<file path="config.mk">
export PLATFORM = ihp-sg13g2
export DESIGN_NAME = mem_bus_scheduler
export DESIGN_NICKNAME = d
export VERILOG_FILES = /design/src/rtl/mem_bus_scheduler.sv
export SDC_FILE = /design/constraint.sdc
export NUM_CORES = 1
export LEC_CHECK = 0
export BUFFER_PORTS_ARGS = -buffer_cell sg13g2_buf_2
export CORE_MARGIN = 35
export CORE_UTILIZATION = 50
export CTS_BUF_LIST = sg13g2_buf_4
export DETAILED_ROUTE_END_ITERATION = 7
export HOLD_SLACK_MARGIN = 0.06
export PLACE_DENSITY = 0.72
export SLEW_MARGIN = 10
export SYNTH_ARGS = -nofsm -noshare
export SYNTH_HDL_FRONTEND = slang
export SYNTH_SLANG_ARGS = --single-unit
</file>
<file path="constraint.sdc">
create_clock -name i_clk -period 2.85 [get_ports i_clk]
set_clock_uncertainty 0.05 [all_clocks]
set_input_delay 0.4275 -clock i_clk [delete_from_list [all_inputs] [get_ports i_clk]]
set_output_delay 0.4275 -clock i_clk [all_outputs]
set_load 0.1 [all_outputs]
</file>
<file path="src/rtl/mem_bus_scheduler.sv">
// Round-robin owner scheduler for the shared memory bus: one-hot registered grant,
// turnaround gap between owners and a hold-limit watchdog that revokes overstaying masters.
module mem_bus_scheduler #(
    parameter int unsigned N           = 4,
    parameter int unsigned IDW         = 2,
    parameter int unsigned MAX_HOLD    = 256,
    parameter int unsigned HOLDW       = 9,
    parameter int unsigned TURN_CYCLES = 1
) (
    input  logic           i_clk,
    input  logic           i_reset,
    input  logic [N-1:0]   i_req,
    input  logic [N-1:0]   i_done,
    output logic [N-1:0]   o_grant,
    output logic [IDW-1:0] o_grant_id,
    output logic           o_bus_busy,
    output logic           o_timeout,
    output logic [IDW-1:0] o_timeout_id
);

    typedef enum logic [1:0] {StIdle, StOwn, StTurn} state_t;

    state_t           r_state,      w_state_nxt;
    logic [N-1:0]     r_grant,      w_grant_nxt;
    logic [IDW-1:0]   r_grant_id,   w_grant_id_nxt;
    logic [IDW-1:0]   r_ptr,        w_ptr_nxt;
    logic [HOLDW-1:0] r_hold,       w_hold_nxt;
    logic [3:0]       r_turn,       w_turn_nxt;
    logic             r_timeout,    w_timeout_nxt;
    logic [IDW-1:0]   r_timeout_id, w_timeout_id_nxt;

    int unsigned      w_start;
    logic [2*N-1:0]   w_req_dbl;
    logic [N-1:0]     w_req_rot;
    logic [IDW-1:0]   w_winner;
    logic             w_release;
    logic             w_expire;

    // Rotate requests so the master after the last winner sits at bit 0, then take the
    // lowest set bit; the loop runs downwards so the lowest index is the final assignment.
    always_comb begin : arbiter
        w_start   = (32'(r_ptr) + 32'd1) % N;
        w_req_dbl = {i_req, i_req};
        w_req_rot = N'(w_req_dbl >> w_start);
        w_winner  = '0;
        for (int i = N - 1; i >= 0; i--) begin
            if (w_req_rot[i]) begin
                w_winner = IDW'((w_start + 32'(i)) % N);
            end
        end
    end

    // r_grant is one-hot while owning, so masking picks out the owner's own lines only.
    assign w_release = (|(i_done & r_grant)) | ~(|(i_req & r_grant));
    assign w_expire  = (MAX_HOLD != 0) && (r_hold == HOLDW'(MAX_HOLD - 1));

    always_comb begin : fsm
        w_state_nxt      = r_state;
        w_grant_nxt      = r_grant;
        w_grant_id_nxt   = r_grant_id;
        w_ptr_nxt        = r_ptr;
        w_hold_nxt       = r_hold;
        w_turn_nxt       = r_turn;
        w_timeout_nxt    = 1'b0;
        w_timeout_id_nxt = r_timeout_id;

        case (r_state)
            StIdle: begin
                if (|i_req) begin
                    w_state_nxt    = StOwn;
                    w_grant_nxt    = N'(1) << w_winner;
                    w_grant_id_nxt = w_winner;
                    w_ptr_nxt      = w_winner;
                    w_hold_nxt     = '0;
                end
            end
            StOwn: begin
                if (w_release || w_expire) begin
                    w_state_nxt    = StTurn;
                    w_grant_nxt    = '0;
                    w_grant_id_nxt = '0;
                    w_turn_nxt     = 4'(TURN_CYCLES - 1);
                    // A voluntary release in the same cycle wins over the watchdog.
                    if (!w_release) begin
                        w_timeout_nxt    = 1'b1;
                        w_timeout_id_nxt = r_grant_id;
                    end
                end else begin
                    w_hold_nxt = r_hold + 1'b1;
                end
            end
            StTurn: begin
                if (r_turn == '0) begin
                    w_state_nxt = StIdle;
                end else begin
                    w_turn_nxt = r_turn - 1'b1;
                end
            end
            default: begin
                w_state_nxt = StIdle;
            end
        endcase
    end

    always_ff @(posedge i_clk or posedge i_reset) begin
        if (i_reset) begin
            r_state      <= StIdle;
            r_grant      <= '0;
            r_grant_id   <= '0;
            r_ptr        <= IDW'(N - 1);
            r_hold       <= '0;
            r_turn       <= '0;
            r_timeout    <= 1'b0;
            r_timeout_id <= '0;
        end else begin
            r_state      <= w_state_nxt;
            r_grant      <= w_grant_nxt;
            r_grant_id   <= w_grant_id_nxt;
            r_ptr        <= w_ptr_nxt;
            r_hold       <= w_hold_nxt;
            r_turn       <= w_turn_nxt;
            r_timeout    <= w_timeout_nxt;
            r_timeout_id <= w_timeout_id_nxt;
        end
    end

    assign o_grant      = r_grant;
    assign o_grant_id   = r_grant_id;
    assign o_bus_busy   = (r_state != StIdle);
    assign o_timeout    = r_timeout;
    assign o_timeout_id = r_timeout_id;

    a_grant_onehot0 : assert property (@(posedge i_clk) disable iff (i_reset)
        $onehot0(r_grant));
    a_timeout_no_grant : assert property (@(posedge i_clk) disable iff (i_reset)
        r_timeout |-> (r_grant == '0));

endmodule

</file>
==> reports/qor.txt, run 1 <==
Status = finished clean
Die H = 141 µm
Die area = 0.0199 mm²
Clock sink count = 26
Max-fanout violation count = 0
Worst Path Max Fanout = 8
Total negative slack = 0 ps
Unique masters post-synth = 33
P_int = 782 µW
Mapped Cells = 154
Reg-to-Reg End = r_state[1]$_DFFE_PP0P_
Fin worst setup slack = 1430 ps
Net count, final = 195
Sequential share of power = 0.528
Data required, critical path = 2880 ps
FF+latch count, synth = 26
Crit start category = input port
Number of global-route vias before repair = 1209
Avg Cell Area, Syn = 16.5 µm²
Post-cts sizing count = 0
Worst VDD drop = 1.45 mV
Psw = 430 µW
Synth top cells by count = dfrbpq_1 (26), nand2_1 (13), nor2_1 (13)
Cts hold-fix bufs = 0
Antenna diode count = 0
Worst Tran Pin Value = 304 ps
Post-Syn Area = 0.00254 mm²
Remaining routing DRC violations = 0
Initial DRC count = 72
All-Layer GR Usage = 0.0328
PwrDens = 429 mW/mm²
Initial Util = 0.525
Leakage = 0.139 µW
Skew-Pair Late Insertion Delay = 200 ps
CTS H-tree lvls = 2
Sequential share of the synthesized area = 0.502
FF-to-FF Start = r_hold[1]$_DFFE_PP0P_
Routed Antenna Nets = 0
Comb power frac = 0.352
Post-DP HPWL = 3810 µm
Cell taking the most area after synthesis = dfrbpq_1
First-pass GRT wire length = 7450 µm
Final hold vios = 0
Critical Path Source = i_done[2]
PortBufs = 19
Max Root-Sink Buffers = 2
Worst-path clk slew = 50 ps
Clock group share of total power = 0.119
RSZ-0062 raised after global routing = no
# setup viols final = 0
Vias = 1210
Number of vias per cell = 6.54
Min-Delay Startpoint = r_turn[3]$_DFFE_PP0P_
Post-Syn Nets = 164
Setup crit end = r_hold[0]$_DFFE_PP0P_
Largest net degree at the start of global routing = 9
CTS Buf Count = 5
Worst rel slew slack = 0.879
Fmax = 0.702 GHz
Most common cell in the netlist = dfrbpq_1
Initial antenna violation count = 0
Routed len/inst = 26.4 µm
Hold Path Class = register to register
CTS root buf = buf_4
Post-layout util = 0.585
Row cnt = 18
Detailed Routing Iterations Pass 1 = 6
DP Worst Slack = 1240 ps
Crit. End Element = register
Core outline area = 0.00483 mm²
Critical path class = input port to register
CP Data Arrival Time = 1460 ps
Routability cong. = 0.483
Period utilization = 0.500
Worst Reg2Reg Path Length in Cells = 5
Max-cap violations = 0
Ys flop type = dfrbpq_1
Ys Warns = 1
Pins over their slew limit = 0
Top-level I/O count = 20
Tmin final = 1420 ps
Die Width = 141 µm
Post-CTS Setup Inserts = 0
Grt total ovfl = 0
TAP cells = 0
Yosys top cell area share = 0.502
Internal reg-to-reg setup slack = 1440 ps
Switching power share of the total = 0.355
Routed Wire Length = 4890 µm
Share of cells above drive strength 1 = 0.184
Pwr Total = 1210 µW
CTS tree = done
Synth area leaders = dfrbpq_1 (50%), a21o_1 (5.5%), a21oi_1 (3.9%)
Area grow syn2layout = 11.4%
-- area by class of cell --
class	count	area (µm²)
Clock buffer	5	72.6
Clock inverter	2	10.9
Fill cell	257	2010
Inverter	9	49.0
Multi-Input combinational cell	117	1200
Sequential cell	26	1270
Timing Repair Buffer	26	223
-- cells in the final DEF, fill, tap and decap left out, drive strengths merged --
cell type and count:
nand3b 1, and4 1, inv 11, nor4 4, nor2b 4, nor3 4, a21oi 12, or3 2
and3 1, nand4 2, o21ai 11, nor2 15, nand2 14, and2 6, nand2b 3, dfrbpq 26
nand3 5, a21o 11, buf 31, a221oi 2, or4 5, or2 6, a22oi 4, mux2 4
-- critical path, stage by stage --
cell	delay (ps)
buf_2	60
a22oi_1	100
nand2_2	90
buf_1	150
nor4_1	310
nor2_2	170
mux2_2	160
-- power groups by stage --
stage / Sequential, µW / Combinational, µW / Clock, µW
2_1_floorplan: 728 / 232 / 0
3_3_place_gp: 644 / 416 / 0
3_5_place_dp: 647 / 425 / 0
4_1_cts: 640 / 427 / 150
5_1_grt: 647 / 458 / 162
6_report: 641 / 427 / 144
-- routing by layer --
layer,wire length [µm],global-route usage
Metal2,2730,0.0825
Metal3,2030,0.0519
Metal4,91,0
Metal5,32,0
-- metrics by stage --
stage / hold slack [ps] / instances / instance area, µm²
after floorplan: 224 / 154 / 2540
after global placement: 237 / 178 / 2740
after detailed placement: 242 / 178 / 2740
after CTS: 258 / 185 / 2830
after global routing: 273 / 185 / 2830
final: 254 / 185 / 2830
-- registers in the layout, indices dropped and copies added, names as in the netlist --
name,cells
o_timeout,1
r_ptr,2
o_timeout_id,2
r_hold,9
r_turn,4
o_grant_id,2
o_grant,4
r_state,2
-- worst min path at each step --
stage | endpoint | cells past startpoint
floorplan | r_turn[3]$_DFFE_PP0P_ | 2
global placement | r_hold[8]$_DFFE_PP0P_ | 1
detailed placement | r_turn[3]$_DFFE_PP0P_ | 2
CTS | r_turn[3]$_DFFE_PP0P_ | 2
global route | r_hold[8]$_DFFE_PP0P_ | 1
finish | r_turn[3]$_DFFE_PP0P_ | 2
-- cell families after synthesis --
family | after synthesis | synth area share
compound gates | 40 | 0.168
mux | 4 | 0.0293
flops | 26 | 0.502
buf+inv | 11 | 0.0258
simple gates | 73 | 0.275
Note: power is estimated with default switching activity, not from simulation.
==> inputs of run 2 (changes only) <==
--- a/config.mk
+++ b/config.mk
@@ -5,13 +5,14 @@
 export SDC_FILE = /design/constraint.sdc
 export NUM_CORES = 1
 export LEC_CHECK = 0
+export ABC_AREA = 1
 export BUFFER_PORTS_ARGS = -buffer_cell sg13g2_buf_2
 export CORE_MARGIN = 35
 export CORE_UTILIZATION = 50
 export CTS_BUF_LIST = sg13g2_buf_4
 export DETAILED_ROUTE_END_ITERATION = 7
 export HOLD_SLACK_MARGIN = 0.06
-export PLACE_DENSITY = 0.72
+export PLACE_DENSITY = 0.74
 export SLEW_MARGIN = 10
 export SYNTH_ARGS = -nofsm -noshare
 export SYNTH_HDL_FRONTEND = slang
==> constraint.sdc (replaced) <==
create_clock -name i_clk -period 1.2 [get_ports i_clk]
set_clock_uncertainty 0.05 [all_clocks]
set_input_delay 0.18 -clock i_clk [delete_from_list [all_inputs] [get_ports i_clk]]
set_output_delay 0.18 -clock i_clk [all_outputs]
set_load 0.1 [all_outputs]
==> run 2 against run 1 <==
The run now ends with setup timing unresolved; final cell count is 69% higher; total power grew to 3.3 times the previous value; worst setup slack worse by 1600 ps; via count is 37% higher; count of clock-buffer cells in the layout stayed put; design area is 30% higher.
==> reports/qor.txt, run 2 <==
Post-layout util = 0.677
PwrDens = 1100 mW/mm²
Vias = 1661
Worst Tran Pin Value = 228 ps
Data required, critical path = 1220 ps
Die Width = 146 µm
Reg-to-Reg End = o_timeout_id[0]$_DFFE_PP0P_
Routed len/inst = 17.9 µm
Status = finished, violations left
Initial Util = 0.530
Fin worst setup slack = -157 ps
Row cnt = 19
Worst Path Max Fanout = 5
Ys flop type = dfrbpq_1
Routed Wire Length = 5610 µm
Detailed Routing Iterations Pass 1 = 4
Post-DP HPWL = 4240 µm
Post-Syn Area = 0.00288 mm²
Unique masters post-synth = 20
CP Data Arrival Time = 1370 ps
CTS H-tree lvls = 2
Worst Reg2Reg Path Length in Cells = 10
Number of vias per cell = 5.31
Critical path class = register to register
Min-Delay Startpoint = o_timeout_id[1]$_DFFE_PP0P_
Ys Warns = 1
Share of cells above drive strength 1 = 0.243
Antenna diode count = 0
Synth area leaders = dfrbpq_1 (44%), nand2_1 (23%), nand3_1 (7.9%)
Switching power share of the total = 0.405
Die H = 146 µm
Fmax = 0.737 GHz
Crit start category = register
All-Layer GR Usage = 0.0335
Psw = 1640 µW
Grt total ovfl = 0
Number of global-route vias before repair = 1574
Mapped Cells = 232
Hold path cells = 2
Comb power frac = 0.530
Most common cell after layout, fill and taps aside = nand2_1
Crit. End Element = register
Core outline area = 0.00545 mm²
Top-level I/O count = 20
Most frequent cells in the layout = nand2_1 (77), buf_1 (44), buf_2 (29)
WHS = 243 ps
Cell taking the most area after synthesis = dfrbpq_1
Critical Path Source = r_hold[2]$_DFFE_PP0P_
Hold EP = o_timeout_id[1]$_DFFE_PP0P_
Clock group share of total power = 0.086
CTS tree = done
Initial antenna violation count = 0
TAP cells = 0
Most common cell in the netlist = nand2_1
Sequential share of the synthesized area = 0.442
Routed Antenna Nets = 0
P_int = 2410 µW
Max Root-Sink Buffers = 2
Net count, final = 322
Synth top cells by count = nand2_1 (93), dfrbpq_1 (26), nand3_1 (25), nor2_1 (25), inv_1 (24)
Routability cong. = 0.480
Area grow syn2layout = 27.9%
First-pass GRT wire length = 8650 µm
Period utilization = 1.13
Largest net degree at the start of global routing = 9
Tmin final = 1360 ps
# setup viols final = 23
RSZ-0062 raised after global routing = yes
Internal reg-to-reg setup slack = -160 ps
Skew-Pair Late Insertion Delay = 200 ps
Worst VDD drop = 10.2 mV
Yosys top cell area share = 0.442
Failing checks = setup timing
Worst-path clk slew = 50 ps
Max-fanout violation count = 0
PortBufs = 19
Max-cap violations = 0
FF-to-FF Start = r_hold[2]$_DFFE_PP0P_
Avg Cell Area, Syn = 12.4 µm²
FF+latch count, synth = 26
Sequential share of power = 0.384
Final hold vios = 0
Clock sink count = 26
Remaining routing DRC violations = 0
Max reg flops = 9
Top reg by flops = r_hold
Initial DRC count = 73
CTS root buf = buf_4
CTS Buf Count = 5
Leakage = 0.124 µW
Pins over their slew limit = 0
Hold Path Class = register to register
Post-Syn Nets = 242
Worst rel slew slack = 0.909
Die area = 0.0213 mm²
[run 2: changes by cell type in the layout (fill, tap and decap cells not counted), moves of 10 or more]
| cell | delta |
|---|---|
| nand2_1 | +64 |
| buf_1 | +37 |
| nand3_1 | +20 |
| nand2_2 | +16 |
| inv_1 | +12 |
| a21o_1 | -11 |
| buf_2 | +10 |
[run 2: cell families after synthesis]
| logic type | Yosys count | share of synthesized area |
|---|---|---|
| buf+inv | 29 | 0.0648 |
| simple gates | 158 | 0.428 |
| flops | 26 | 0.442 |
| compound gates | 16 | 0.0503 |
| xor+xnor | 3 | 0.0151 |
[run 2: what timing repair did]
item / CTS / global route
endpoints found under the setup margin: 25 / 26
setup buffers: 11 / 3
pin swaps: 6 / 14
resized for setup: 6 / 27
hold buffers: 0 / 0
[run 2: through the flow]
step | area (µm²) | power (µW) | setup TNS [ps] | cells | setup WS (ps)
CTS | 3570 | 3850 | -1290 | 310 | -78.1
global route | 3690 | 4310 | -5320 | 313 | -279
floorplan | 2910 | 2830 | -348 | 232 | -25.1
finish | 3690 | 4050 | -2410 | 313 | -157
detailed placement | 3390 | 3460 | -1480 | 291 | -113
global placement | 3390 | 3440 | -963 | 291 | -99.6
[run 2: worst max path at each step]
stage | to | slack (ps) | cells after the start
5_1_grt | o_timeout_id[0]$_DFFE_PP0P_ | -280 | 10
3_5_place_dp | o_grant[3]$_DFFE_PP0P_ | -110 | 11
6_report | o_timeout_id[0]$_DFFE_PP0P_ | -160 | 10
3_3_place_gp | o_grant[3]$_DFFE_PP0P_ | -100 | 10
4_1_cts | r_hold[1]$_DFFE_PP0P_ | -80 | 10
2_1_floorplan | r_hold[0]$_DFFE_PP0P_ | -30 | 10
[run 2: layer usage]
metal   share of wire  vias up  routed length, µm  track usage
Metal2           0.55      718               3080       0.0816
Metal3           0.43       31               2390       0.0549
Metal5              0        -                  0            0
Metal4          0.024        0                133            0
Metal1              -      912                  -            -
[run 2: worst max-delay path, cell delays in order, from the launching register on]
cell	delay, ps
dfrbpq_2	200
nand3_1	130
nor2b_2	80
nand3_1	120
nor2b_2	90
buf_1	100
nand2_2	60
inv_2	40
nand4_1	130
buf_2	140
o21ai_1	90
[run 2: layout make-up]
type / count / area (µm²)
fill: 313 / 1760
multi-input combinational: 177 / 1510
sequential: 26 / 1290
timing repair buffer: 77 / 659
inverter: 25 / 145
clock buffer: 5 / 72.6
clock inverter: 3 / 16.3
[run 2: power by group through the flow]
stage	clock network (µW)	logic (µW)	registers [µW]
floorplan	0	1060	1770
global placement	0	1880	1560
detailed placement	0	1890	1560
CTS	357	1950	1550
global route	387	2360	1570
finish	350	2150	1560
==> inputs of run 3 (changes only) <==
==> config.mk (replaced) <==
export PLATFORM = ihp-sg13g2
export DESIGN_NAME = mem_bus_scheduler
export DESIGN_NICKNAME = d
export VERILOG_FILES = /design/src/rtl/mem_bus_scheduler.sv
export SDC_FILE = /design/constraint.sdc
export NUM_CORES = 1
export LEC_CHECK = 0
export BUFFER_PORTS_ARGS = -buffer_cell sg13g2_buf_2
export CORE_MARGIN = 35
export CORE_UTILIZATION = 50
export CTS_BUF_LIST = sg13g2_buf_4
export DETAILED_ROUTE_END_ITERATION = 7
export HOLD_SLACK_MARGIN = 0.08
export PLACE_DENSITY = 0.75
export SLEW_MARGIN = 20
export SYNTH_ARGS = -nofsm -noshare
export SYNTH_HDL_FRONTEND = slang
export SYNTH_SLANG_ARGS = --single-unit
==> run 3 against run 2 <==
The run still ends with setup timing unresolved; design area fell by 19%; first-iteration DRC count down 30%; die area shrank 6.4%; combinational power shrank 48%; flip-flop and latch count did not move; worst hold slack lost 21 ps; global-route usage is essentially flat; worst setup slack gained 150 ps; utilization is 6.1 points lower; wire length is 14% lower; final cell count fell by 36%.
==> reports/qor.txt, run 3 (synthesized netlist as in run 1, its figures left out) <==
Metal4 routed WL = 123 µm
CP Data Arrival Time = 1240 ps
FF-to-FF Start = r_hold[3]$_DFFE_PP0P_
CTS Buf Count = 5
Data required, critical path = 1230 ps
All-Layer GR Usage = 0.0331
Metal2 WL = 2710 µm
WHS = 222 ps
Row cnt = 18
Worst-path cell chain = nand4_1 -> nor4_2 -> buf_1 -> nor4_2 -> nor2_2 -> a21o_1
Area grow syn2layout = 17.5%
Share of cells above drive strength 1 = 0.219
Worst-path clk slew = 50 ps
Initial Util = 0.525
Worst path most repeated cell = nor4_2
Skew-Pair Late Insertion Delay = 200 ps
Largest net degree at the start of global routing = 9
Routed Antenna Nets = 0
Worst Path Max Fanout = 7
Critical Path Source = r_hold[3]$_DFFE_PP0P_
GR Layer Usage Metal2 = 0.0816
Max reg flops = 9
Worst Tran Pin Value = 260 ps
CTS tree = done
Max-cap violations = 0
Pwr Total = 2960 µW
Top Family by Delay on Critical Path = simple AND/OR/NAND/NOR gates
Leakage = 0.132 µW
Most frequent cells in the layout = buf_1 (21), dfrbpq_1 (20), buf_2 (19)
Critical path class = register to register
Metal3 WL = 1980 µm
PortBufs = 19
Final hold vios = 0
Number of global-route vias before repair = 1245
Initial DRC count = 51
Cts hold-fix bufs = 0
Hold Path Class = input port to async pin
Status = finished, violations left
Fill cells = 249
Top-level I/O count = 20
Routed Wire Length = 4820 µm
CP max-delay cell = nand4_1
Crit start category = register
Max-fanout violation count = 0
Post-DP HPWL = 3770 µm
Remaining routing DRC violations = 0
Routed len/inst = 24.0 µm
Post-layout util = 0.616
Max Root-Sink Buffers = 2
Most common cell after layout, fill and taps aside = buf_1
Most Crowded Layer GR = Metal2
Worst VDD drop = 6.86 mV
RSZ-0062 raised after global routing = yes
Fmax = 0.826 GHz
Die Width = 141 µm
Routability cong. = 0.490
Die area = 0.0199 mm²
Detailed Routing Iterations Pass 1 = 4
CTS root buf = buf_4
Core outline area = 0.00483 mm²
Vias = 1259
Metal3 GRT Util = 0.0536
Number of vias per cell = 6.26
GR Util Metal4 = 0
CP max stage delay = 200 ps
Tmin final = 1210 ps
Crit. End Element = register
Worst rel slew slack = 0.896
Die H = 141 µm
Net count, final = 210
Failing checks = setup timing
# setup viols final = 4
Period utilization = 1.01
First-pass GRT wire length = 7430 µm
Clock sink count = 26
Top reg by flops = r_hold
Total negative slack = -23.0 ps
Antenna diode count = 0
Pins over their slew limit = 0
CP bufs+invs = 1
PwrDens = 992 mW/mm²
Initial antenna violation count = 0
Fin worst setup slack = -10.2 ps
TAP cells = 0
CTS H-tree lvls = 2
Grt total ovfl = 0
[run 3: power breakdown]
group | internal, µW | switching, µW | total [µW]
sequential | 1420 | 90.0 | 1510
clock | 162 | 183 | 344
combinational | 345 | 760 | 1110
[run 3: metrics by stage]
stage	setup WS [ps]	instance area, µm²	instances
6_report	-10.2	2980	201
5_1_grt	-84.8	2980	201
4_1_cts	6.14	2910	193
3_5_place_dp	16.3	2820	185
3_3_place_gp	48.3	2820	185
2_1_floorplan	-0.688	2570	154
[run 3: repair_timing]
action                                 in CTS  in global routing
setup endpoints to repair                   0                 19
endpoints found under the hold margin       0                  0
resized for setup                           0                  2
setup buffers                               0                  8
[run 3: worst paths after layout]
| kind | to | slack [ps] | depth (start not counted) |
|---|---|---|---|
| min in group i_clk | o_grant_id[0]$_DFFE_PP0P_ | 270 | 2 |
| max in group asynchronous | r_hold[6]$_DFFE_PP0P_ | 570 | 3 |
| max | r_hold[5]$_DFFE_PP0P_ | -10 | 6 |
| max reg2reg | r_hold[5]$_DFFE_PP0P_ | -10 | 6 |
| min | r_hold[7]$_DFFE_PP0P_ | 220 | 2 |
| min reg2reg | o_grant_id[0]$_DFFE_PP0P_ | 270 | 2 |
[run 3: cell type report]
type	instances	area [µm²]	area share
clock buffers	5	72.6	0.0244
flip-flops and latches	26	1280	0.431
multi-input cells	117	1220	0.409
repair buffers	41	339	0.114
clock inverters	3	16.3	0.00548
inverters	9	49.0	0.0164
[run 3: worst reg2reg max path: cells and delay by family (launching register included)]
kind	cells	stage delay, ps
AOI/OAI and AO/OA	1	140
buffers and inverters	1	130
DFF	1	190
and+or+nand+nor	4	580
[run 3: routing by layer]
metal / part of all wire / vias to the layer above
Metal1: - / 662
Metal2: 0.56 / 558
Metal3: 0.41 / 39
Metal5: 0 / -
Metal4: 0.026 / 0
